The PDK used here is ASAP7 with modified .lib files: the timing, capacitance and power values were changed, while the .lef, .gds and wire RC files are unchanged. All results below are for the modified .lib, and differ from what the original PDK gives.

## src/rtl/muldiv_unit.sv

```systemverilog
// Multi-cycle multiply/divide unit owning the HI/LO registers.
// Radix-2 iterative datapath: one product/quotient bit per clock.
// Ops are issued with start and tracked with busy/done; flush aborts.
module muldiv_unit #(
    parameter int WIDTH = 32,
    parameter int CNT_W = 6
) (
    input  logic             clk,
    input  logic             reset_n,
    input  logic             start,
    input  logic [2:0]       op,
    input  logic [WIDTH-1:0] a,
    input  logic [WIDTH-1:0] b,
    input  logic             flush,
    output logic             busy,
    output logic             done,
    output logic             div_zero,
    output logic [WIDTH-1:0] hi,
    output logic [WIDTH-1:0] lo
);

    typedef enum logic [1:0] {
        S_IDLE = 2'd0,
        S_PREP = 2'd1,
        S_RUN  = 2'd2,
        S_FIX  = 2'd3
    } state_t;

    localparam logic [2:0] OP_MTHI = 3'b100;
    localparam logic [2:0] OP_MTLO = 3'b101;

    // FSM state
    state_t r_state;
    state_t w_next_state;

    // Latched operands and op attributes
    logic [WIDTH-1:0] r_a;
    logic [WIDTH-1:0] r_b;
    logic             r_is_div;
    logic             r_signed;

    // Iteration datapath
    logic [2*WIDTH-1:0] r_acc;    // mul: {partial, multiplier}; div: {remainder, dividend/quotient}
    logic [WIDTH-1:0]   r_opnd;   // multiplicand or divisor magnitude
    logic [CNT_W-1:0]   r_cnt;
    logic               r_q_neg;  // quotient / product sign
    logic               r_r_neg;  // remainder sign
    logic               r_dz;     // divisor was zero

    // Output registers
    logic [WIDTH-1:0] r_hi;
    logic [WIDTH-1:0] r_lo;
    logic             r_done;
    logic             r_div_zero;

    // Issue decode
    logic w_idle;
    logic w_accept_iter;
    logic w_accept_mthi;
    logic w_accept_mtlo;

    // PREP helpers
    logic [WIDTH-1:0] w_a_mag;
    logic [WIDTH-1:0] w_b_mag;
    logic             w_b_zero;

    // RUN step results
    logic [WIDTH:0]     w_mul_sum;
    logic [2*WIDTH-1:0] w_mul_acc;
    logic [WIDTH:0]     w_div_shift;
    logic               w_div_ok;
    logic [WIDTH-1:0]   w_div_rem;
    logic [2*WIDTH-1:0] w_div_acc;

    // FIX results
    logic [2*WIDTH-1:0] w_prod_fix;
    logic [WIDTH-1:0]   w_hi_res;
    logic [WIDTH-1:0]   w_lo_res;

    assign w_idle        = (r_state == S_IDLE);
    // Flush in IDLE suppresses any start presented in the same cycle.
    assign w_accept_iter = w_idle && start && !flush && !op[2];
    assign w_accept_mthi = w_idle && start && !flush && (op == OP_MTHI);
    assign w_accept_mtlo = w_idle && start && !flush && (op == OP_MTLO);

    assign w_a_mag  = (r_signed && r_a[WIDTH-1]) ? -r_a : r_a;
    assign w_b_mag  = (r_signed && r_b[WIDTH-1]) ? -r_b : r_b;
    assign w_b_zero = (r_b == '0);

    // Multiply step: conditionally add multiplicand into the upper half, then shift right.
    assign w_mul_sum = {1'b0, r_acc[2*WIDTH-1:WIDTH]} + (r_acc[0] ? {1'b0, r_opnd} : '0);
    assign w_mul_acc = {w_mul_sum, r_acc[WIDTH-1:1]};

    // Divide step: shift next dividend bit into the remainder, subtract if it fits.
    // The difference is always below the divisor, so its low WIDTH bits are exact.
    assign w_div_shift = {r_acc[2*WIDTH-1:WIDTH], r_acc[WIDTH-1]};
    assign w_div_ok    = (w_div_shift >= {1'b0, r_opnd});
    assign w_div_rem   = w_div_shift[WIDTH-1:0] - r_opnd;
    assign w_div_acc   = w_div_ok ? {w_div_rem, r_acc[WIDTH-2:0], 1'b1}
                                  : {w_div_shift[WIDTH-1:0], r_acc[WIDTH-2:0], 1'b0};

    // Sign correction applied in FIX; divide-by-zero results carry clear sign flags.
    assign w_prod_fix = r_q_neg ? -r_acc : r_acc;
    assign w_hi_res   = r_is_div ? (r_r_neg ? -r_acc[2*WIDTH-1:WIDTH] : r_acc[2*WIDTH-1:WIDTH])
                                 : w_prod_fix[2*WIDTH-1:WIDTH];
    assign w_lo_res   = r_is_div ? (r_q_neg ? -r_acc[WIDTH-1:0] : r_acc[WIDTH-1:0])
                                 : w_prod_fix[WIDTH-1:0];

    // State register
    // NOTE: sequential state uses non-blocking assignments so every flop samples pre-edge values.
    always_ff @(posedge clk or negedge reset_n) begin
        if (!reset_n) begin
            r_state <= S_IDLE;
        end else begin
            r_state <= w_next_state;
        end
    end

    // Next-state logic; flush overrides every transition
    // NOTE: the default assignment first keeps this block free of inferred latches.
    always_comb begin
        w_next_state = r_state;
        case (r_state)
            S_IDLE: if (w_accept_iter) w_next_state = S_PREP;
            S_PREP: w_next_state = (r_is_div && w_b_zero) ? S_FIX : S_RUN;
            S_RUN:  if (r_cnt == '0) w_next_state = S_FIX;
            S_FIX:  w_next_state = S_IDLE;
            default: w_next_state = S_IDLE;
        endcase
        if (flush) begin
            w_next_state = S_IDLE;
        end
    end

    // Operand capture, PREP set-up and per-cycle iteration
    // NOTE: datapath flops are reset too, so an aborted op never leaves X-state behind.
    always_ff @(posedge clk or negedge reset_n) begin
        if (!reset_n) begin
            r_a      <= '0;
            r_b      <= '0;
            r_is_div <= 1'b0;
            r_signed <= 1'b0;
            r_acc    <= '0;
            r_opnd   <= '0;
            r_cnt    <= '0;
            r_q_neg  <= 1'b0;
            r_r_neg  <= 1'b0;
            r_dz     <= 1'b0;
        end else begin
            case (r_state)
                S_IDLE: begin
                    if (w_accept_iter) begin
                        r_a      <= a;
                        r_b      <= b;
                        r_is_div <= op[1];
                        r_signed <= op[0];
                        r_dz     <= 1'b0;
                    end
                end
                S_PREP: begin
                    r_cnt   <= CNT_W'(WIDTH - 1);
                    r_q_neg <= r_signed & (r_a[WIDTH-1] ^ r_b[WIDTH-1]);
                    r_r_neg <= r_signed & r_a[WIDTH-1];
                    if (r_is_div) begin
                        if (w_b_zero) begin
                            r_acc   <= {r_a, {WIDTH{1'b1}}};
                            r_q_neg <= 1'b0;
                            r_r_neg <= 1'b0;
                            r_dz    <= 1'b1;
                        end else begin
                            r_acc  <= {{WIDTH{1'b0}}, w_a_mag};
                            r_opnd <= w_b_mag;
                        end
                    end else begin
                        r_acc  <= {{WIDTH{1'b0}}, w_b_mag};
                        r_opnd <= w_a_mag;
                    end
                end
                S_RUN: begin
                    r_acc <= r_is_div ? w_div_acc : w_mul_acc;
                    if (r_cnt != '0) begin
                        r_cnt <= r_cnt - 1'b1;
                    end
                end
                default: begin
                    r_cnt <= '0;
                end
            endcase
        end
    end

    // HI/LO write-back, done and div_zero pulses, and IDLE moves
    always_ff @(posedge clk or negedge reset_n) begin
        if (!reset_n) begin
            r_hi       <= '0;
            r_lo       <= '0;
            r_done     <= 1'b0;
            r_div_zero <= 1'b0;
        end else begin
            r_done     <= 1'b0;
            r_div_zero <= 1'b0;
            if ((r_state == S_FIX) && !flush) begin
                r_hi       <= w_hi_res;
                r_lo       <= w_lo_res;
                r_done     <= 1'b1;
                r_div_zero <= r_dz;
            end else if (w_accept_mthi) begin
                r_hi <= a;
            end else if (w_accept_mtlo) begin
                r_lo <= a;
            end
        end
    end

    assign busy     = !w_idle;
    assign done     = r_done;
    assign div_zero = r_div_zero;
    assign hi       = r_hi;
    assign lo       = r_lo;

endmodule

```

## config.mk

```make
export PLATFORM = asap7
export DESIGN_NAME = muldiv_unit
export DESIGN_NICKNAME = d
export VERILOG_FILES = /design/src/rtl/muldiv_unit.sv
export SDC_FILE = /design/constraint.sdc
export NUM_CORES = 1
export LEC_CHECK = 0
export BUFFER_PORTS_ARGS = -buffer_cell BUFx3_ASAP7_75t_R
export CORE_MARGIN = 1
export CORE_UTILIZATION = 60
export CORNER = TC
export CTS_CLUSTER_DIAMETER = 8
export DETAILED_ROUTE_END_ITERATION = 8
export PLACE_DENSITY = 0.89
export SYNTH_ARGS = -nofsm -noshare
export SYNTH_HDL_FRONTEND = slang
export SYNTH_SLANG_ARGS = --single-unit
export TC_NLDM_LIB_FILES = /design/modified/asap7sc7p5t_AO_RVT_TT_nldm_211120.lib /design/modified/asap7sc7p5t_INVBUF_RVT_TT_nldm_220122.lib /design/modified/asap7sc7p5t_OA_RVT_TT_nldm_211120.lib /design/modified/asap7sc7p5t_SIMPLE_RVT_TT_nldm_211120.lib /design/modified/asap7sc7p5t_SEQ_RVT_TT_nldm_220123.lib
```

## constraint.sdc

```tcl
# times in ps, capacitances in fF
create_clock -name clk -period 1210 [get_ports clk]
set_input_delay 0 -clock clk [delete_from_list [all_inputs] [get_ports clk]]
set_output_delay 0 -clock clk [all_outputs]
set_load 1 [all_outputs]
```

## asap7_excerpts/config.mk

```make
# Excerpt of asap7/config.mk
# A value set with ?= is a default, which the design's own settings replace.
export DONT_USE_CELLS          = *x1p*_ASAP7* *xp*_ASAP7*
export DONT_USE_CELLS          += SDF* ICG*
export PLACE_DENSITY ?= 0.60
export MIN_ROUTING_LAYER       ?= M2
export MIN_CLK_ROUTING_LAYER   ?= M4
export MAX_ROUTING_LAYER       ?= M7
```

## asap7_excerpts/tech.lef

```lef
# Excerpt of asap7/lef/asap7_tech_1x_201209.lef
LAYER M1
  TYPE ROUTING ;
  DIRECTION VERTICAL ;
  PITCH 0.036 ;
  WIDTH 0.018 ;
END M1
LAYER M2
  TYPE ROUTING ;
  DIRECTION HORIZONTAL ;
  WIDTH 0.018 ;
  PITCH 0.045 0.036 ;
END M2
LAYER M3
  TYPE ROUTING ;
  DIRECTION VERTICAL ;
  PITCH 0.036 ;
  WIDTH 0.018 ;
END M3
LAYER M4
  TYPE ROUTING ;
  DIRECTION HORIZONTAL ;
  PITCH 0.048 ;
  WIDTH 0.024 ;
END M4
LAYER M5
  TYPE ROUTING ;
  DIRECTION VERTICAL ;
  PITCH 0.048 ;
  WIDTH 0.024 ;
END M5
LAYER M6
  TYPE ROUTING ;
  DIRECTION HORIZONTAL ;
  PITCH 0.064 ;
  WIDTH 0.032 ;
END M6
LAYER M7
  TYPE ROUTING ;
  DIRECTION VERTICAL ;
  PITCH 0.064 ;
  WIDTH 0.032 ;
  TYPE ROUTING ;
  DIRECTION VERTICAL ;
END M7
# Excerpt of asap7/lef/asap7sc7p5t_28_R_1x_220121a.lef
SITE asap7sc7p5t
  CLASS CORE ;
  SIZE 0.054 BY 0.270 ;
END asap7sc7p5t
```

## asap7_excerpts/setRC.tcl

```tcl
# Excerpt of asap7/setRC.tcl
# kohm/um and fF/um, for estimates until the routed wires are extracted.
set_layer_rc -layer M2 -resistance 4.62311E-02 -capacitance 1.84542E-01
set_layer_rc -layer M3 -resistance 3.63251E-02 -capacitance 1.53955E-01
set_layer_rc -layer M4 -resistance 2.03083E-02 -capacitance 1.89434E-01
set_layer_rc -layer M5 -resistance 1.93005E-02 -capacitance 1.71593E-01
set_layer_rc -layer M6 -resistance 1.18619E-02 -capacitance 1.76146E-01
set_layer_rc -layer M7 -resistance 1.25311E-02 -capacitance 1.47030E-01
set_wire_rc -signal -resistance 3.23151E-02 -capacitance 1.73323E-01
set_wire_rc -clock -resistance 5.13971E-02 -capacitance 1.44549E-01
```

## asap7_excerpts/modified/cells.lib

```liberty
/* modified .lib (not the original values) */
/* Excerpt of the modified library that the flow read. Cells: for some kinds of gate, the type with
   the most instances after synthesis of run 1. It also covers part of the worst setup path after
   synthesis of run 1. Delay tables are given for some arcs of that path, cut to the rows and
   columns near its slews and loads. Of an arc's conditions, only those that set its delay on the
   path are kept. Further tables are examples, with their first few index points only. Units and
   nominal conditions, the same in each file, are given once. Other cells, attributes and tables are
   omitted. */
/* /design/modified/asap7sc7p5t_AO_RVT_TT_nldm_211120.lib (modified) */
library (asap7sc7p5t_AO_RVT_TT_nldm_211120) {
  delay_model : table_lookup;
  capacitive_load_unit (1,ff);
  leakage_power_unit : "1pW";
  time_unit : "1ps";
  voltage_unit : "1V";
  nom_voltage : 0.7;
  lu_table_template (delay_template_7x7_x1) {
    variable_1 : input_net_transition;
    variable_2 : total_output_net_capacitance;
  }
  power_lut_template (power_template_7x7_x1) {
    variable_1 : input_transition_time;
    variable_2 : total_output_net_capacitance;
  }
  cell (AO21x1_ASAP7_75t_R) {
    area : 0.08748;
    leakage_power () {
      value : 194.133;
    }
    pin (Y) {
      direction : output;
      function : "(A1 * A2) + (B)";
      internal_power () {
        related_pin : "B";
        when : "(!A1 * !A2)";
        rise_power (power_template_7x7_x1) {
          index_1 ("5, 10");
          index_2 ("0.72, 1.44, 2.88");
          values ( \
            "0.0768147, 0.0798958, 0.0824182", \
            "0.0736531, 0.0765601, 0.0791753" \
          );
        }
      }
    }
    pin (A1) {
      direction : input;
      capacitance : 0.622748;
    }
    pin (A2) {
      direction : input;
      capacitance : 0.638422;
    }
    pin (B) {
      direction : input;
      capacitance : 0.639225;
    }
  }
  cell (AO21x2_ASAP7_75t_R) {
    area : 0.10206;
    pin (Y) {
      direction : output;
      function : "(A1 * A2) + (B)";
      timing () {
        related_pin : "A2";
        timing_sense : positive_unate;
        timing_type : combinational;
        cell_fall (delay_template_7x7_x1) {
          index_1 ("5, 10, 20, 40");
          index_2 ("1.44, 2.88, 5.76");
          values ( \
            "21.6526, 24.8238, 30.0777", \
            "22.9598, 26.1536, 31.4445", \
            "25.7624, 28.9448, 34.2052", \
            "31.235, 34.4062, 39.6482" \
          );
        }
      }
    }
    pin (A1) {
      direction : input;
      capacitance : 0.6231;
    }
    pin (A2) {
      direction : input;
      capacitance : 0.640416;
    }
    pin (B) {
      direction : input;
      capacitance : 0.64114;
    }
  }
}
/* /design/modified/asap7sc7p5t_INVBUF_RVT_TT_nldm_220122.lib (modified) */
library (asap7sc7p5t_INVBUF_RVT_TT_nldm_211120) {
  lu_table_template (delay_template_7x7_x1) {
    variable_1 : input_net_transition;
    variable_2 : total_output_net_capacitance;
  }
  cell (BUFx12f_ASAP7_75t_R) {
    area : 0.26244;
    pin (Y) {
      direction : output;
      function : "A";
      timing () {
        related_pin : "A";
        timing_sense : positive_unate;
        timing_type : combinational;
        cell_fall (delay_template_7x7_x1) {
          index_1 ("10, 20");
          index_2 ("5.76, 11.52, 23.04, 46.08");
          values ( \
            "18.665, 21.1029, 25.1787, 32.3755", \
            "22.2712, 24.7001, 28.7476, 35.9486" \
          );
        }
      }
    }
    pin (A) {
      direction : input;
      capacitance : 2.90517;
    }
  }
  cell (BUFx2_ASAP7_75t_R) {
    area : 0.0729;
    leakage_power () {
      value : 221.01;
    }
    pin (Y) {
      direction : output;
      function : "A";
    }
    pin (A) {
      direction : input;
      capacitance : 0.662506;
    }
  }
  cell (INVx1_ASAP7_75t_R) {
    area : 0.04374;
    leakage_power () {
      value : 69.576;
    }
    pin (Y) {
      direction : output;
      function : "!A";
      timing () {
        related_pin : "A";
        timing_sense : negative_unate;
        timing_type : combinational;
        cell_rise (delay_template_7x7_x1) {
          index_1 ("5, 10");
          index_2 ("0.72, 1.44, 2.88");
          values ( \
            "7.59787, 10.8254, 17.1331", \
            "9.5693, 12.7775, 19.0442" \
          );
        }
      }
    }
    pin (A) {
      direction : input;
      capacitance : 0.663323;
    }
  }
}
/* /design/modified/asap7sc7p5t_OA_RVT_TT_nldm_211120.lib (modified) */
library (asap7sc7p5t_OA_RVT_TT_nldm_211120) {
  lu_table_template (delay_template_7x7_x1) {
    variable_1 : input_net_transition;
    variable_2 : total_output_net_capacitance;
  }
  cell (OA211x2_ASAP7_75t_R) {
    area : 0.11664;
    leakage_power () {
      value : 282.034;
    }
    pin (Y) {
      direction : output;
      function : "(A1 * B * C) + (A2 * B * C)";
    }
    pin (A1) {
      direction : input;
      capacitance : 0.53202;
    }
    pin (A2) {
      direction : input;
      capacitance : 0.56343;
    }
    pin (B) {
      direction : input;
      capacitance : 0.429255;
    }
    pin (C) {
      direction : input;
      capacitance : 0.440855;
    }
  }
  cell (OA22x2_ASAP7_75t_R) {
    area : 0.1458;
    pin (Y) {
      direction : output;
      function : "(A1 * B1) + (A1 * B2) + (A2 * B1) + (A2 * B2)";
      timing () {
        related_pin : "B1";
        timing_sense : positive_unate;
        timing_type : combinational;
        when : "(A1 * !A2 * !B2)";
        cell_fall (delay_template_7x7_x1) {
          index_1 ("5, 10, 20");
          index_2 ("1.44, 2.88, 5.76");
          values ( \
            "24.2329, 27.6601, 33.224", \
            "25.4785, 28.9044, 34.4684", \
            "27.8934, 31.3141, 36.8787" \
          );
        }
      }
    }
    pin (A1) {
      direction : input;
      capacitance : 0.596486;
    }
    pin (A2) {
      direction : input;
      capacitance : 0.638591;
    }
    pin (B1) {
      direction : input;
      capacitance : 0.545166;
    }
    pin (B2) {
      direction : input;
      capacitance : 0.604578;
    }
  }
}
/* /design/modified/asap7sc7p5t_SIMPLE_RVT_TT_nldm_211120.lib (modified) */
library (asap7sc7p5t_SIMPLE_RVT_TT_nldm_211120) {
  lu_table_template (delay_template_7x7_x1) {
    variable_1 : input_net_transition;
    variable_2 : total_output_net_capacitance;
  }
  power_lut_template (power_template_7x7_x1) {
    variable_1 : input_transition_time;
    variable_2 : total_output_net_capacitance;
  }
  cell (AND2x2_ASAP7_75t_R) {
    area : 0.08748;
    leakage_power () {
      value : 178.245;
    }
    pin (Y) {
      direction : output;
      function : "(A * B)";
      timing () {
        related_pin : "A";
        timing_sense : positive_unate;
        timing_type : combinational;
        cell_rise (delay_template_7x7_x1) {
          index_1 ("5, 10");
          index_2 ("1.44, 2.88");
          values ( \
            "11.773, 13.9439", \
            "12.5068, 14.6712" \
          );
        }
      }
    }
    pin (A) {
      direction : input;
      capacitance : 0.44466;
    }
    pin (B) {
      direction : input;
      capacitance : 0.484216;
    }
  }
  cell (FAx1_ASAP7_75t_R) {
    area : 0.20412;
    pin (CON) {
      direction : output;
      function : "(!A * !B) + (!A * !CI) + (!B * !CI)";
      timing () {
        related_pin : "B";
        timing_sense : negative_unate;
        timing_type : combinational;
        when : "(!A * CI)";
        cell_rise (delay_template_7x7_x1) {
          index_1 ("5, 10, 20");
          index_2 ("2.88, 5.76, 11.52");
          values ( \
            "36.354, 57.8745, 100.706", \
            "37.7137, 59.292, 102.162", \
            "40.7862, 62.4735, 105.523" \
          );
        }
      }
    }
    pin (SN) {
      direction : output;
      function : "(A * B * !CI) + (A * !B * CI) + (!A * B * CI) + (!A * !B * !CI)";
    }
    pin (A) {
      direction : input;
      capacitance : 1.53465;
    }
    pin (B) {
      direction : input;
      capacitance : 1.67724;
    }
    pin (CI) {
      direction : input;
      capacitance : 1.25535;
    }
  }
  cell (MAJx2_ASAP7_75t_R) {
    area : 0.13122;
    leakage_power () {
      value : 281.197;
    }
    pin (Y) {
      direction : output;
      function : "(A * B) + (A * C) + (B * C)";
    }
    pin (A) {
      direction : input;
      capacitance : 0.501999;
    }
    pin (B) {
      direction : input;
      capacitance : 0.947276;
    }
    pin (C) {
      direction : input;
      capacitance : 0.805568;
    }
  }
  cell (NAND2x1_ASAP7_75t_R) {
    area : 0.08748;
    leakage_power () {
      value : 127.73;
    }
    pin (Y) {
      direction : output;
      function : "(!A) + (!B)";
      timing () {
        related_pin : "A";
        timing_sense : negative_unate;
        timing_type : combinational;
        cell_rise (delay_template_7x7_x1) {
          index_1 ("5, 10");
          index_2 ("0.72, 1.44, 2.88");
          values ( \
            "10.2733, 13.2079, 18.9316", \
            "11.9716, 15.0025, 20.707" \
          );
        }
      }
    }
    pin (A) {
      direction : input;
      capacitance : 0.841656;
    }
    pin (B) {
      direction : input;
      capacitance : 0.841781;
    }
  }
  cell (NOR2x1_ASAP7_75t_R) {
    area : 0.08748;
    leakage_power () {
      value : 103.399;
    }
    pin (Y) {
      direction : output;
      function : "(!A * !B)";
      timing () {
        related_pin : "A";
        timing_sense : negative_unate;
        timing_type : combinational;
        cell_rise (delay_template_7x7_x1) {
          index_1 ("5, 10");
          index_2 ("0.72, 1.44");
          values ( \
            "8.16661, 10.6354", \
            "9.48967, 11.9779" \
          );
        }
      }
    }
    pin (A) {
      direction : input;
      capacitance : 1.11151;
    }
    pin (B) {
      direction : input;
      capacitance : 1.12907;
    }
  }
  cell (OR2x2_ASAP7_75t_R) {
    area : 0.08748;
    leakage_power () {
      value : 193.74;
    }
    pin (Y) {
      direction : output;
      function : "(A) + (B)";
      timing () {
        related_pin : "B";
        timing_sense : positive_unate;
        timing_type : combinational;
        cell_fall (delay_template_7x7_x1) {
          index_1 ("20, 40");
          index_2 ("1.44, 2.88");
          values ( \
            "26.502, 29.8237", \
            "32.2681, 35.6396" \
          );
        }
      }
    }
    pin (A) {
      direction : input;
      capacitance : 0.491515;
    }
    pin (B) {
      direction : input;
      capacitance : 0.505141;
    }
  }
  cell (TIEHIx1_ASAP7_75t_R) {
    area : 0.04374;
    leakage_power () {
      value : 1.49938;
    }
    pin (H) {
      direction : output;
      function : "1";
    }
  }
  cell (XNOR2x1_ASAP7_75t_R) {
    area : 0.17496;
    pin (Y) {
      direction : output;
      function : "(A * B) + (!A * !B)";
      timing () {
        related_pin : "B";
        timing_sense : positive_unate;
        timing_type : combinational;
        when : "A";
        cell_fall (delay_template_7x7_x1) {
          index_1 ("5, 10, 20");
          index_2 ("0.72, 1.44");
          values ( \
            "15.7891, 18.0184", \
            "17.4503, 19.6531", \
            "20.6534, 22.8597" \
          );
        }
      }
    }
    pin (A) {
      direction : input;
      capacitance : 1.77789;
    }
    pin (B) {
      direction : input;
      capacitance : 1.77413;
    }
  }
  cell (XNOR2x2_ASAP7_75t_R) {
    area : 0.16038;
    leakage_power () {
      value : 272.018;
    }
    pin (Y) {
      direction : output;
      function : "(A * B) + (!A * !B)";
      internal_power () {
        related_pin : "B";
        when : "!A";
        rise_power (power_template_7x7_x1) {
          index_1 ("5, 10");
          index_2 ("1.44, 2.88, 5.76");
          values ( \
            "0.288918, 0.293542, 0.298086", \
            "0.286582, 0.291015, 0.295392" \
          );
        }
      }
    }
    pin (A) {
      direction : input;
      capacitance : 1.13801;
    }
    pin (B) {
      direction : input;
      capacitance : 1.10021;
    }
  }
}
/* /design/modified/asap7sc7p5t_SEQ_RVT_TT_nldm_220123.lib (modified) */
library (asap7sc7p5t_SEQ_RVT_TT_nldm_220123) {
  lu_table_template (delay_template_7x7) {
    variable_1 : input_net_transition;
    variable_2 : total_output_net_capacitance;
  }
  power_lut_template (passive_power_template_7x1) {
    variable_1 : input_transition_time;
  }
  cell (DFFASRHQNx1_ASAP7_75t_R) {
    area : 0.37908;
    leakage_power () {
      value : 513.628;
    }
    pin (QN) {
      direction : output;
      function : "IQN";
      timing () {
        related_pin : "CLK";
        timing_sense : non_unate;
        timing_type : rising_edge;
        cell_fall (delay_template_7x7) {
          index_1 ("5, 10, 20");
          index_2 ("0.72, 1.44, 2.88");
          values ( \
            "38.1909, 42.4371, 49.0678", \
            "39.4403, 43.6963, 50.3301", \
            "41.8912, 46.1483, 52.7835" \
          );
        }
      }
    }
    pin (CLK) {
      direction : input;
      capacitance : 0.490673;
      internal_power () {
        when : "(!D * !RESETN * !SETN * !QN)";
        rise_power (passive_power_template_7x1) {
          index_1 ("5, 10, 20");
          values ( \
            "0.176229, 0.174311, 0.17109" \
          );
        }
      }
    }
    pin (D) {
      direction : input;
      capacitance : 0.59538;
    }
    pin (RESETN) {
      direction : input;
      capacitance : 0.784177;
    }
    pin (SETN) {
      direction : input;
      capacitance : 1.14422;
    }
    ff (IQN,IQNN) {
      clear : "!SETN";
      clocked_on : "CLK";
      next_state : "!D";
      preset : "!RESETN";
    }
  }
}
```

(results with the modified .lib)
; ---- Word level (Yosys, flattened, before mapping)
; Index checks and enable logic that the tools add are counted.
[word_totals]
regBits = 239
elab_cells = 104
in_bits = 71
[op_classes]
eq_ne = 13
magnitude_cmp = 1
n_reduce_logical = 26
n_bitwise = 4
addsub = 8
muxes = 37
[ops]
columns = op, count
row1 = 32-bit 2-to-1 mux, 14
row2 = 64-bit 2-to-1 mux, 5
row3 = 32-bit negator, 4
row4 = 64-bit one-hot mux with 2 select lines, 1
row5 = 64-bit negator, 1
row6 = 32-bit by 32-bit adder with 33-bit output, 1
row7 = 33-bit by 32-bit >= comparator with 1-bit output, 1
row8 = 32-bit zero test, 1
row9 = 32-bit subtractor, 1
row10 = 6-bit one-hot mux with 3 select lines, 1
row11 = 1-bit 2-to-1 mux, 10
row12 = 2-bit AND reduction, 5
row13 = 1-bit logical AND, 9
row14 = 2-bit != test (second input constant), 4
row15 = 2-bit one-hot mux with 4 select lines, 1
row16 = 2-bit nonzero test, 4
row17 = 3-bit == test (second input constant), 2
row18 = 6-bit zero test, 1
row19 = 2-bit 2-to-1 mux, 3
row20 = 6-bit 2-to-1 mux, 1
row21 = 6-bit nonzero test, 1
row22 = 6-bit by 1-bit subtractor with 6-bit output (second input constant), 1
row23 = 2-bit == test (second input constant), 2
row24 = 2-bit by 1-bit != test with 1-bit output (second input constant), 2
row25 = other kinds (10), 13

; ---- Logic depth before layout (Yosys ltp)
; Gate-level depths: netlist of run 1.
[logic_depth]
word_depth = 7
depth_mapped = 19

; ---- Least setup slack after synthesis of run 1
; No wires, ideal clock.
[synth_timing]
kind = flip-flop to flip-flop
startpoint = reg r_acc[0]
endpoint = reg r_acc[57]
period_less_slack_ps = 580.4
path_buffers = 7
arrival_ps = 574.4
path_stages_with_launch = 20
path_slack_ps = 629.6
required_ps = 1204.0
cell_sequence = DFFASRHQNx1 BUFx6f BUFx12f BUFx12f BUFx3 BUFx3 BUFx2 OR2x2 FAx1 OA211x2 AOI21x1 AO221x1 OA22x2 BUFx6f OA21x2 OR3x1 OA211x2 OA31x2 XNOR2x1 AO21x2
[synth_via]
elab_chain_len = 4
[synth_rtl]
columns = element, line_no
row1 = from (decl), 43  ; logic [2*WIDTH-1:0] r_acc;
row2 = from (signal assigned), 166  ; r_acc <= {r_a, {WIDTH{1'b1}}};
row3 = from (signal assigned), 171  ; r_acc <= {{WIDTH{1'b0}}, w_a_mag};
row4 = from (signal assigned), 175  ; r_acc <= {{WIDTH{1'b0}}, w_b_mag};
row5 = 32-bit 2-to-1 mux, 91  ; assign w_mul_sum = {1'b0, r_acc[2*WIDTH-1:WIDTH]} + (r_acc[0] ? {1'b0, r_opnd} : '0);
row6 = 32-bit by 32-bit adder with 33-bit output, 91
row7 = 64-bit 2-to-1 mux, 180  ; r_acc <= r_is_div ? w_div_acc : w_mul_acc;
row8 = 64-bit one-hot mux with 2 select lines, 150  ; case (r_state)
; No other way between the ends.
; A chain may end at the register's enable or synchronous reset.

; ---- Final worst setup path of run 1
[layout_timing]
startpoint = reg r_acc[0]
endpoint = reg r_acc[61]
; The elaborated chain is that of the path after synthesis.

; ---- Use of the excerpt's cells after synthesis of run 1
[synth_cells_by_type]
columns = cell, count, total_area_um2
row1 = AO21x1, 287, 25.107
row2 = XNOR2x2, 247, 39.614
row3 = DFFASRHQNx1, 239, 90.600
row4 = INVx1, 225, 9.842
row5 = AND2x2, 163, 14.259
row6 = BUFx2, 162, 11.810
row7 = NAND2x1, 148, 12.947
row8 = OA211x2, 145, 16.913
row9 = NOR2x1, 133, 11.635
row10 = OR2x2, 82, 7.173
row11 = MAJx2, 33, 4.330
row12 = OA22x2, 9, 1.312
row13 = XNOR2x1, 8, 1.400
row14 = BUFx12f, 2, 0.525
row15 = FAx1, 2, 0.408
row16 = AO21x2, 2, 0.204
row17 = TIEHIx1, 1, 0.044
row18 = other types (35), 637, 76.647
row19 = all cells, 2525, 324.770

; ---- Worst setup path after synthesis of run 1, arc by arc
; No wires, ideal clock.
[synth_path_start]
kind = flip-flop to flip-flop
launch_clk_at_ps = 0.0
[synth_arcs]
columns = cell, arc, edges, in_slew_ps, output_load_fF, arc_delay_ps, out_arrival_ps
row1 = DFFASRHQNx1, CLK -> QN, rise -> fall, 0.0, 1.49, 41.4, 41.4
row2 = BUFx6f, A -> Y, fall -> fall, 20.5, 10.07, 27.3, 68.7
row3 = BUFx12f, A -> Y, fall -> fall, 16.7, 13.59, 24.2, 92.9
row4 = BUFx12f, A -> Y, fall -> fall, 14.0, 9.52, 21.7, 114.6
row5 = BUFx3, A -> Y, fall -> fall, 11.3, 7.87, 28.1, 142.7
row6 = BUFx3, A -> Y, fall -> fall, 22.7, 9.21, 33.7, 176.4
row7 = BUFx2, A -> Y, fall -> fall, 25.9, 9.17, 40.9, 217.4
row8 = OR2x2, B -> Y, fall -> fall, 36.0, 1.68, 31.7, 249.0
row9 = FAx1, B -> CON, fall -> rise, 12.3, 3.14, 40.4, 289.4
row10 = OA211x2, A2 -> Y, rise -> rise, 73.5, 1.27, 38.7, 328.1
row11 = AOI21x1, B -> Y, rise -> fall, 14.0, 1.15, 9.8, 337.9
row12 = AO221x1, B2 -> Y, fall -> fall, 15.4, 2.07, 33.5, 371.4
row13 = OA22x2, B1 -> Y, fall -> fall, 19.4, 1.49, 27.9, 399.3
row14 = BUFx6f, A -> Y, fall -> fall, 11.3, 5.55, 20.9, 420.1
row15 = OA21x2, A1 -> Y, fall -> fall, 11.3, 1.51, 23.8, 444.0
row16 = OR3x1, B -> Y, fall -> fall, 10.8, 0.42, 26.5, 470.4
row17 = OA211x2, B -> Y, fall -> fall, 9.7, 2.93, 38.0, 508.5
row18 = OA31x2, A3 -> Y, fall -> fall, 19.3, 1.77, 26.4, 534.9
row19 = XNOR2x1, B -> Y, fall -> fall, 13.5, 0.64, 18.3, 553.2
row20 = AO21x2, A2 -> Y, fall -> fall, 10.4, 0.59, 21.2, 574.4
[synth_path_end]
arrival_ps = 574.4
required_ps = 1204.0
path_slack_ps = 629.6

(results with the modified .lib)
==> results of run 1 <==
[final cells by class]
type	instances	area [sq um]	share of cell area, %
Timing Repair Buffer	471	37.3	10.1
Sequential cell	239	90.6	24.5
Tie cell	239	10.5	2.82
Clock buffer	20	5.74	1.55
Inverter	231	10.3	2.78
Clock inverter	9	1.90	0.512
Multi-Input combinational cell	1865	209	56.4
Tap cell	170	4.96	1.34
[registers in the layout (all words and copies together), names as in the netlist]
register and flops:
r_state 2, r_is_div 1, r_q_neg 1, r_acc 64
r_signed 1, r_b 32, done 1, r_dz 1
hi 32, r_opnd 32, r_cnt 6, div_zero 1
r_r_neg 1, lo 32, r_a 32
[worst max path at each step]
stage | start | slack [ps] | endpoint | cells after the start
finish | r_acc[0] | 606 | r_acc[61] | 12
global route | r_acc[0] | 626 | r_acc[61] | 12
CTS | r_acc[0] | 676 | r_acc[61] | 12
detailed placement | r_acc[0] | 685 | r_acc[61] | 12
global placement | r_acc[0] | 688 | r_acc[61] | 12
floorplan | r_acc[0] | 630 | r_acc[57] | 19
[kinds of logic (layout without fill, tap and decap cells)]
group | count (synthesis) | in the layout | synth area share (%)
other | 1 | 239 | 0.0135
and+or+nand+nor | 721 | 721 | 20.1
DFF | 239 | 239 | 27.9
adders and majority gates | 35 | 35 | 1.46
xor gates and xnor gates | 274 | 274 | 13.6
AOI/OAI and AO/OA | 835 | 835 | 29.2
buffers and inverters | 420 | 731 | 7.74
[power by group through the flow]
stage / logic, W / registers [W] / clock network, W
finish: 0.00112 / 0.000427 / 0.000177
floorplan: 0.00103 / 0.000301 / 0
CTS: 0.00109 / 0.000417 / 0.000173
global route: 0.00116 / 0.000430 / 0.000182
detailed placement: 0.00107 / 0.000420 / 0
global placement: 0.00105 / 0.000416 / 0
[per-layer routing]
layer | share of wire (%) | vias up | wire (microns) | global-route usage, %
M7 | 0.20 | - | 19 | 0.314
M6 | 0.12 | 6 | 12 | 0.0878
M5 | 5.7 | 18 | 552 | 6.09
M4 | 19 | 484 | 1870 | 6.66
M3 | 49 | 3459 | 4770 | 36.7
M2 | 26 | 14700 | 2520 | 37.5
M1 | - | 9565 | - | -
[Yosys cell counts (all sizes together), types with 80 or more instances]
cell | n | area, sq um
INV | 231 | 10.2
AO21 | 289 | 25.3
NOR2 | 134 | 11.8
OA21 | 83 | 8.47
OA211 | 145 | 16.9
OR2 | 82 | 7.17
AOI21 | 113 | 13.2
BUF | 189 | 14.9
AND2 | 163 | 14.3
DFFASRHQN | 239 | 90.6
NAND2 | 148 | 12.9
XNOR2 | 255 | 41.0
AO221 | 80 | 11.7
[critical path, stage by stage (launching register included)]
cell and delay, ps:
DFFASRHQNx1 46, BUFx6f 36, INVx3 89, OA211x2 70
AOI21x1 16, AO221x1 34, OA22x2 39, OAI21x1 21
AO221x1 36, AO21x1 28, XOR2x1 25, OA211x2 29
AO221x2 33
[repair_timing]
| action | 4_1_cts | 5_1_grt |
|---|---|---|
| hold buffers | 315 | 1 |
| hold endpoints to repair | 256 | 16 |
| setup buffers | 0 | 0 |
[stage by stage]
| step | total power, W | utilization (%) | cell area [sq um] | instances |
|---|---|---|---|---|
| 2_1_floorplan | 0.00133 | - | 335 | 2763 |
| 3_5_place_dp | 0.00149 | 63.6 | 339 | 2898 |
| 6_report | 0.00173 | 69.5 | 370 | 3244 |
| 5_1_grt | 0.00177 | 69.5 | 370 | 3244 |
| 4_1_cts | 0.00168 | 69.4 | 370 | 3242 |
| 3_3_place_gp | 0.00147 | 63.6 | 339 | 2898 |
==> reports/qor.csv, run 1 <==
metric;value;unit
grt_max_degree;125;
cp.required;1296;ps
fin_tns_setup;0;ps
seq_power_share;24.8;%
h-tree-depth;1;
worstRegToRegCells;12;
setup-violations-final;0;
maxCapViolCount;0;
fmaxAchievable;1.66;GHz
crit_fanout;71;
drv_slew;27;
drive_gt1_share;43.0;%
core-area;533;sq um
root_buffer;BUFx8;
routed_via_density;8.70;
wire_per_inst;3.00;microns
final_cell_mix;BUFx2 (315), AO21x1 (287), XNOR2x2 (247), DFFASRHQNx1 (239), TIEHIx1 (239);
hold_start;a[15];
cp-start-kind;flop;
p_leak;419;nW
row_count;85;
clkLatencyLatePin;99;ps
clock_path_buffers;3;
internal-power;0.000798;W
yosysWarnings;1;
clock_skew;11.7;ps
worst_pin_slew;351;ps
min_delay_path_depth;6;
min_to;r_a[15];
clk_pin_slew;21;ps
swShare;53.8;%
layout_setup_ws;606;ps
wirelength;9740;microns
filler_cell_count;2098;
synth_area;325;sq um
p_clk_share;10.2;%
final-hold-violation-count;0;
place_ws;685;ps
ir_drop;1.80;mV
drc;0;
gp_congestion;0.673;
period_share;49.9;%
grt_pass1_vias;25100;
num_vias;28200;
areaGrowthSynthToFinish;14.0;%
violations;max-slew violations;
track_usage;17.8;%
rsz0062_at_grt;false;
whs;1.73;ps
async_flop_share;100;%
cts_buffers;17;
syn_area_per_cell;0.129;sq um
grt_pass1_wl;14400;microns
switching_power;0.000928;W
hp-class;input port to flop;
fp.dieH;25.3;microns
worstReg2RegStart;r_acc[0];
antenna_cells;0;
r2r-end;r_acc[61];
cts.sinks;239;
numPortBuffers;137;
cts_tree;done;
rrSetupSlack;606;ps
endpoint_kind;flop;
ioPinCount;138;
drt.antenna.violating_nets;0;
die_area;638;sq um
yosys_most_used_dff;DFFASRHQNx1;
synth-seq-cells;239;
grt_remaining_overflow;0;
nets;3137;
comb_power_share;65.0;%
period_minus_slack;604;ps
mostFrequentLayoutCell;BUFx2;
die_w;25.3;microns
slew_headroom;-9.60;%
start_util;60.9;%
powerDensity;4660;mW/mm^2
hpwl;6430;microns
synth_seq_area_share;27.9;%
critPathKind;flop to flop;
status;complete, but fails checks;
drtIter0Drc;1141;
firstDrtPassIters;5;
crit_arrival;690;ps
netlist_instances;2525;
ys_types;52;
Power figures use the tool's default switching activity.
==> inputs of run 2 (changes only) <==
Settings changed: ABC_AREA set to 1, PLACE_DENSITY 0.89 to 0.88.
Clock period 1210 ps to 560 ps, I/O delays scaled along.
(results with the modified .lib)
==> run 2 against run 1 <==
- the run now ends clean
- core utilization grew 1.6 points
- register-to-register slack lost 480 ps
- hold slack gained 3.7 ps
- largest cell class unchanged
- highest routed layer unchanged
- critical endpoint is now r_acc[58]
- flip-flop and latch count is the same
- sequential share of layout area shrank 1.6 points
==> reports/qor.csv, run 2 <==
metric;value;unit
row_count;87;
firstDrtPassIters;4;
crit_path_top_delay_cell;DFFASRHQNx1;
rrSetupSlack;127;ps
fmaxAchievable;2.31;GHz
critPathMaxStageDelay;68;ps
grt_remaining_overflow;0;
regMostFlops;r_acc;
nets;3641;
synth_comb_area_leader;simple AND/OR/NAND/NOR gates;
drc;0;
slew_headroom;8.72;%
grt_max_degree;117;
start_util;61.1;%
drive_gt1_share;35.9;%
synth_area_leader_cell;DFFASRHQNx1;
rsz0062_at_grt;false;
hold_buffers;359;
gp_congestion;0.708;
ir_drop;4.59;mV
die_area;667;sq um
hpwl;7950;microns
grt_pass1_vias;27400;
final_cell_mix;AND2x2 (427), AO21x1 (372), BUFx2 (360), INVx1 (312);
filler_cell_count;2414;
cts_tree;done;
core-area;558;sq um
yosysWarnings;1;
grt_pass1_wl;15800;microns
h-tree-depth;1;
stdcell_area;397;sq um
synth_area;341;sq um
p_leak;479;nW
hp-class;input port to flop;
async_flop_share;100;%
wire_per_inst;2.90;microns
synth-compound-area-share;29.2;%
powerDensity;11900;mW/mm^2
num_vias;31600;
cp.required;642;ps
largest_reg_flops;64;
final-hold-violation-count;0;
finalNonFillerCells;3756;
synth-seq-cells;239;
finalPower;0.00471;W
die_w;25.8;microns
yosys.area_share.simple;30.1;%
maxCapViolCount;0;
mostFrequentLayoutCell;AND2x2;
wirelength;10900;microns
synth.most_common_cell;AND2x2;
cts.sinks;239;
path_cells;INVx2 -> NAND2x1 -> NAND2x1 -> OAI21x1 -> OAI21x1 -> AND2x2 -> OAI21x1 -> AND2x2 -> OAI21x1 -> BUFx6f -> OA21x2 -> AND2x2 -> OAI21x1 -> NAND2x2;
period_minus_slack;433;ps
cp-start-kind;flop;
synth_top_cells_by_count;AND2x2 (427), AO21x1 (372), INVx1 (316);
yosys-top-cells-area;DFFASRHQNx1 (27%), AND2x2 (11%), AO21x1 (9.5%);
period_share;77.3;%
worst_pin_slew;292;ps
hold_start;a[28];
antenna_cells;0;
drtIter0Drc;867;
synth_seq_area_share;26.6;%
synth.top_cell.area_share;26.6;%
cts_buffers;20;
drt.antenna.violating_nets;0;
crit_path_frequent_cell;OAI21x1;
worstRegToRegCells;14;
setup-violations-final;0;
root_buffer;BUFx8;
crit_arrival;514;ps
r2r-end;r_acc[58];
min_to;lo[28];
dp.cells;3361;
whs;5.43;ps
worstReg2RegStart;r_acc[33];
netlist_instances;2915;
clock_path_buffers;3;
crit_fanout;19;
yosys_most_used_dff;DFFASRHQNx1;
ioPinCount;138;
areaGrowthSynthToFinish;16.4;%
cts_setup_buffers;0;
numPortBuffers;137;
critPathKind;flop to flop;
fin_tns_setup;0;ps
routed_via_density;8.42;
synthAdderAreaFrac;0.197;%
fp.dieH;25.8;microns
drv_slew;0;
clk_pin_slew;21;ps
syn_area_per_cell;0.117;sq um
cp_num_buf_inv;2;
synth_xor_area_share;6.32;%
path_delay_family;compound AO/OA/AOI/OAI gates;
placed_cell_area;361;sq um
ys_types;43;
min_delay_path_depth;7;
clkLatencyLatePin;105;ps
endpoint_kind;flop;
track_usage;18.9;%
status;complete, no violations;
clock_skew;13.5;ps
## run 2: cell types whose count changed in the layout (fill, tap and decap cells not counted), moves of 59 or more
cell	previous run	this run
AND2x2	163	427
XNOR2x2	247	31
OAI21x1	29	219
AND3x1	79	225
OA211x2	145	7
INVx1	223	312
AO21x1	287	372
XOR2x2	18	100
OR2x2	82	13
AO221x1	78	19
## run 2: per-layer routing
metal  track usage, %  wire (microns)  up-vias
M7                  0               2        -
M6                  0              10        2
M5               5.95             574       18
M4               7.75            2100      463
M3               39.1            5310     3942
M2               39.4            2890    16400
M1                  -               -    10800
## run 2: through the flow
stage                     worst slack (ps)  utilization, %
after CTS                              144            71.1
after global routing                   127            71.1
after global placement                 154            64.6
after detailed placement               148            64.6
final                                  127            71.1
after floorplan                        219               -
## run 2: worst max path at each step
stage	startpoint	end	depth (start not counted)	slack, ps
finish	r_acc[33]	r_acc[58]	14	127
global route	r_acc[33]	r_acc[58]	14	127
CTS	r_acc[33]	r_acc[62]	14	144
detailed placement	r_acc[33]	r_acc[62]	14	148
global placement	r_acc[33]	r_acc[62]	14	154
floorplan	r_acc[0]	r_acc[63]	15	219
## run 2: cell families (layout without fill, tap and decap cells)
kind of cell,count (synthesis),after routing
buf+inv,469,898
xor+xnor,134,134
fa+ha+maj,4,4
other cells,1,239
compound gates,930,930
simple gates,1138,1138
flops,239,239
## run 2: layout make-up
cell class / instances / area, sq um / share of cell area [%]
Clock buffer: 24 / 6.62 / 1.67
Clock inverter: 12 / 3.06 / 0.772
Tie cell: 239 / 10.5 / 2.63
Timing Repair Buffer: 520 / 41.0 / 10.3
Multi-Input combinational cell: 2206 / 224 / 56.6
Sequential cell: 239 / 90.6 / 22.8
Tap cell: 174 / 5.07 / 1.28
Inverter: 342 / 15.5 / 3.91
## run 2: report_power, final
part	switching, W	internal, W	leakage (nW)
Combinational	0.00208	0.00135	388
Clock	0.000272	0.000166	20.5
Sequential	0.000332	0.000504	69.8
Total	0.00269	0.00202	479
## run 2: worst reg2reg max path: cells and delay by family, from the launching register on
family | cells | stage delay [ps]
AO/OA/AOI/OAI | 6 | 151
buffers and inverters | 2 | 93
flip-flops | 1 | 68
AND/OR/NAND/NOR | 6 | 100
==> inputs of run 3 (changes only) <==
Clock period 560 ps to 445 ps, I/O delays scaled along.
(results with the modified .lib)
==> run 3 against run 2 <==
- the flow now finishes with violations (negative hold slack, max-slew violations)
- clock skew rose by 2.1 ps
- non-clock buffer count increased by 17
- cell area is 0.46% higher
- critical endpoint is now r_acc[27]
- core utilization up 0.33 points
- clock-buffer cell count up 3
- hold slack worse by 8.9 ps
- wire length rose by 1.3%
- die area stayed put
- largest cell class unchanged
==> reports/qor.csv, run 3 (synthesis results as in run 2) <==
metric;value;unit
cts.sinks;239;
period_minus_slack;436;ps
cp_num_buf_inv;2;
clock_path_buffers;3;
critical_path_depth;5;
hold_buffers;362;
core-area;558;sq um
largest_reg_flops;64;
final_cell_mix;AND2x2 (427), AO21x1 (372), BUFx2 (362), INVx1 (312);
worst_pin_slew;383;ps
period_share;98.1;%
gp_congestion;0.711;
setup-violations-final;0;
cts_setup_buffers;0;
ir_drop;6.74;mV
root_buffer;BUFx8;
h-tree-depth;1;
path_delay_family;buffers and inverters;
grt_pass1_vias;27600;
hpwl;8140;microns
row_count;87;
start_util;61.1;%
routed_via_density;8.32;
slew_headroom;-19.7;%
final-hold-violation-count;3;
fin_tns_setup;0;ps
powerDensity;15000;mW/mm^2
endpoint_kind;flop;
nets;3658;
track_usage;19.2;%
areaGrowthSynthToFinish;16.9;%
drc;0;
ioPinCount;138;
status;complete, but fails checks;
clock_skew;15.6;ps
cts_buffers;20;
drive_gt1_share;36.2;%
firstDrtPassIters;5;
critPathMaxStageDelay;115;ps
whs;-3.50;ps
cp.required;534;ps
cp-start-kind;flop;
regMostFlops;r_acc;
die_area;667;sq um
drtIter0Drc;851;
numPortBuffers;137;
cts_tree;done;
clkLatencyLatePin;108;ps
crit_arrival;525;ps
wirelength;11000;microns
drt.antenna.violating_nets;0;
mostFrequentLayoutCell;AND2x2;
maxCapViolCount;0;
crit_fanout;116;
rsz0062_at_grt;false;
grt_max_degree;117;
fp.dieH;25.8;microns
crit_path_top_delay_cell;NOR2x1;
num_vias;31400;
antenna_cells;0;
path_cells;BUFx10 -> NOR2x1 -> INVx2 -> OAI21x1 -> OAI21x1;
wire_per_inst;2.93;microns
fmaxAchievable;2.29;GHz
die_w;25.8;microns
violations;negative hold slack, max-slew violations;
worstRegToRegCells;5;
clk_pin_slew;18;ps
crit_path_frequent_cell;OAI21x1;
grt_pass1_wl;16000;microns
grt_remaining_overflow;0;
hp-class;input port to asynchronous set/reset pin;
drv_slew;54;
p_leak;484;nW
critPathKind;flop to flop;
## run 3: cell count changes in the layout (fill, tap and decap cells not counted), sizes merged
cell     previous run  this run
INV               348       346
BUF               544       564
CKINVDC             6         5
## run 3: worst paths after layout
path | from | end | slack, ps
worst max-delay path | r_is_div | r_acc[27] | 9
worst min-delay path | reset_n | r_b[5] | -4
worst max register to register | r_is_div | r_acc[27] | 9
worst min register to register | r_cnt[5] | r_cnt[5] | 45
max in group asynchronous | reset_n | lo[8] | 359
min in group clk | op[0] | r_signed | 1
## run 3: layer usage
layer	part of all wire [%]	routed length [microns]	global-route usage, %
M3	48	5300	39.4
M6	0.34	38	0
M7	0.10	11	0.0999
M2	26	2910	40.7
M4	20	2150	7.58
M5	5.7	631	6.63
## run 3: worst reg2reg max path, stage delays in order (launching register included)
cell	delay, ps
DFFASRHQNx1	55
BUFx10	40
NOR2x1	202
INVx2	80
OAI21x1	26
OAI21x1	15
## run 3: cell type report
type | instances | area, sq um
Timing Repair Buffer | 537 | 42.3
Clock inverter | 9 | 2.23
Fill cell | 2481 | 160
Sequential cell | 239 | 90.6
Tap cell | 174 | 5.07
Clock buffer | 27 | 7.96
Tie cell | 239 | 10.5
Multi-Input combinational cell | 2206 | 224
Inverter | 342 | 15.5
## run 3: report_power, final
group,switching (W),total [W],internal (W)
Combinational,0.00267,0.00438,0.00171
Clock,0.000326,0.000568,0.000241
Sequential,0.000400,0.00104,0.000636
Total,0.00339,0.00598,0.00259
## run 3: stage by stage
stage | setup WS, ps | utilization (%) | power, W | instance area (sq um) | cells
final | 8.67 | 71.4 | 0.00598 | 399 | 3773
after global routing | 19.5 | 71.4 | 0.00609 | 399 | 3773
after CTS | 36.3 | 71.4 | 0.00581 | 399 | 3772
after detailed placement | 46.8 | 64.8 | 0.00516 | 362 | 3374
after global placement | 53.8 | 64.8 | 0.00510 | 362 | 3374
after floorplan | 104 | - | 0.00447 | 351 | 3153
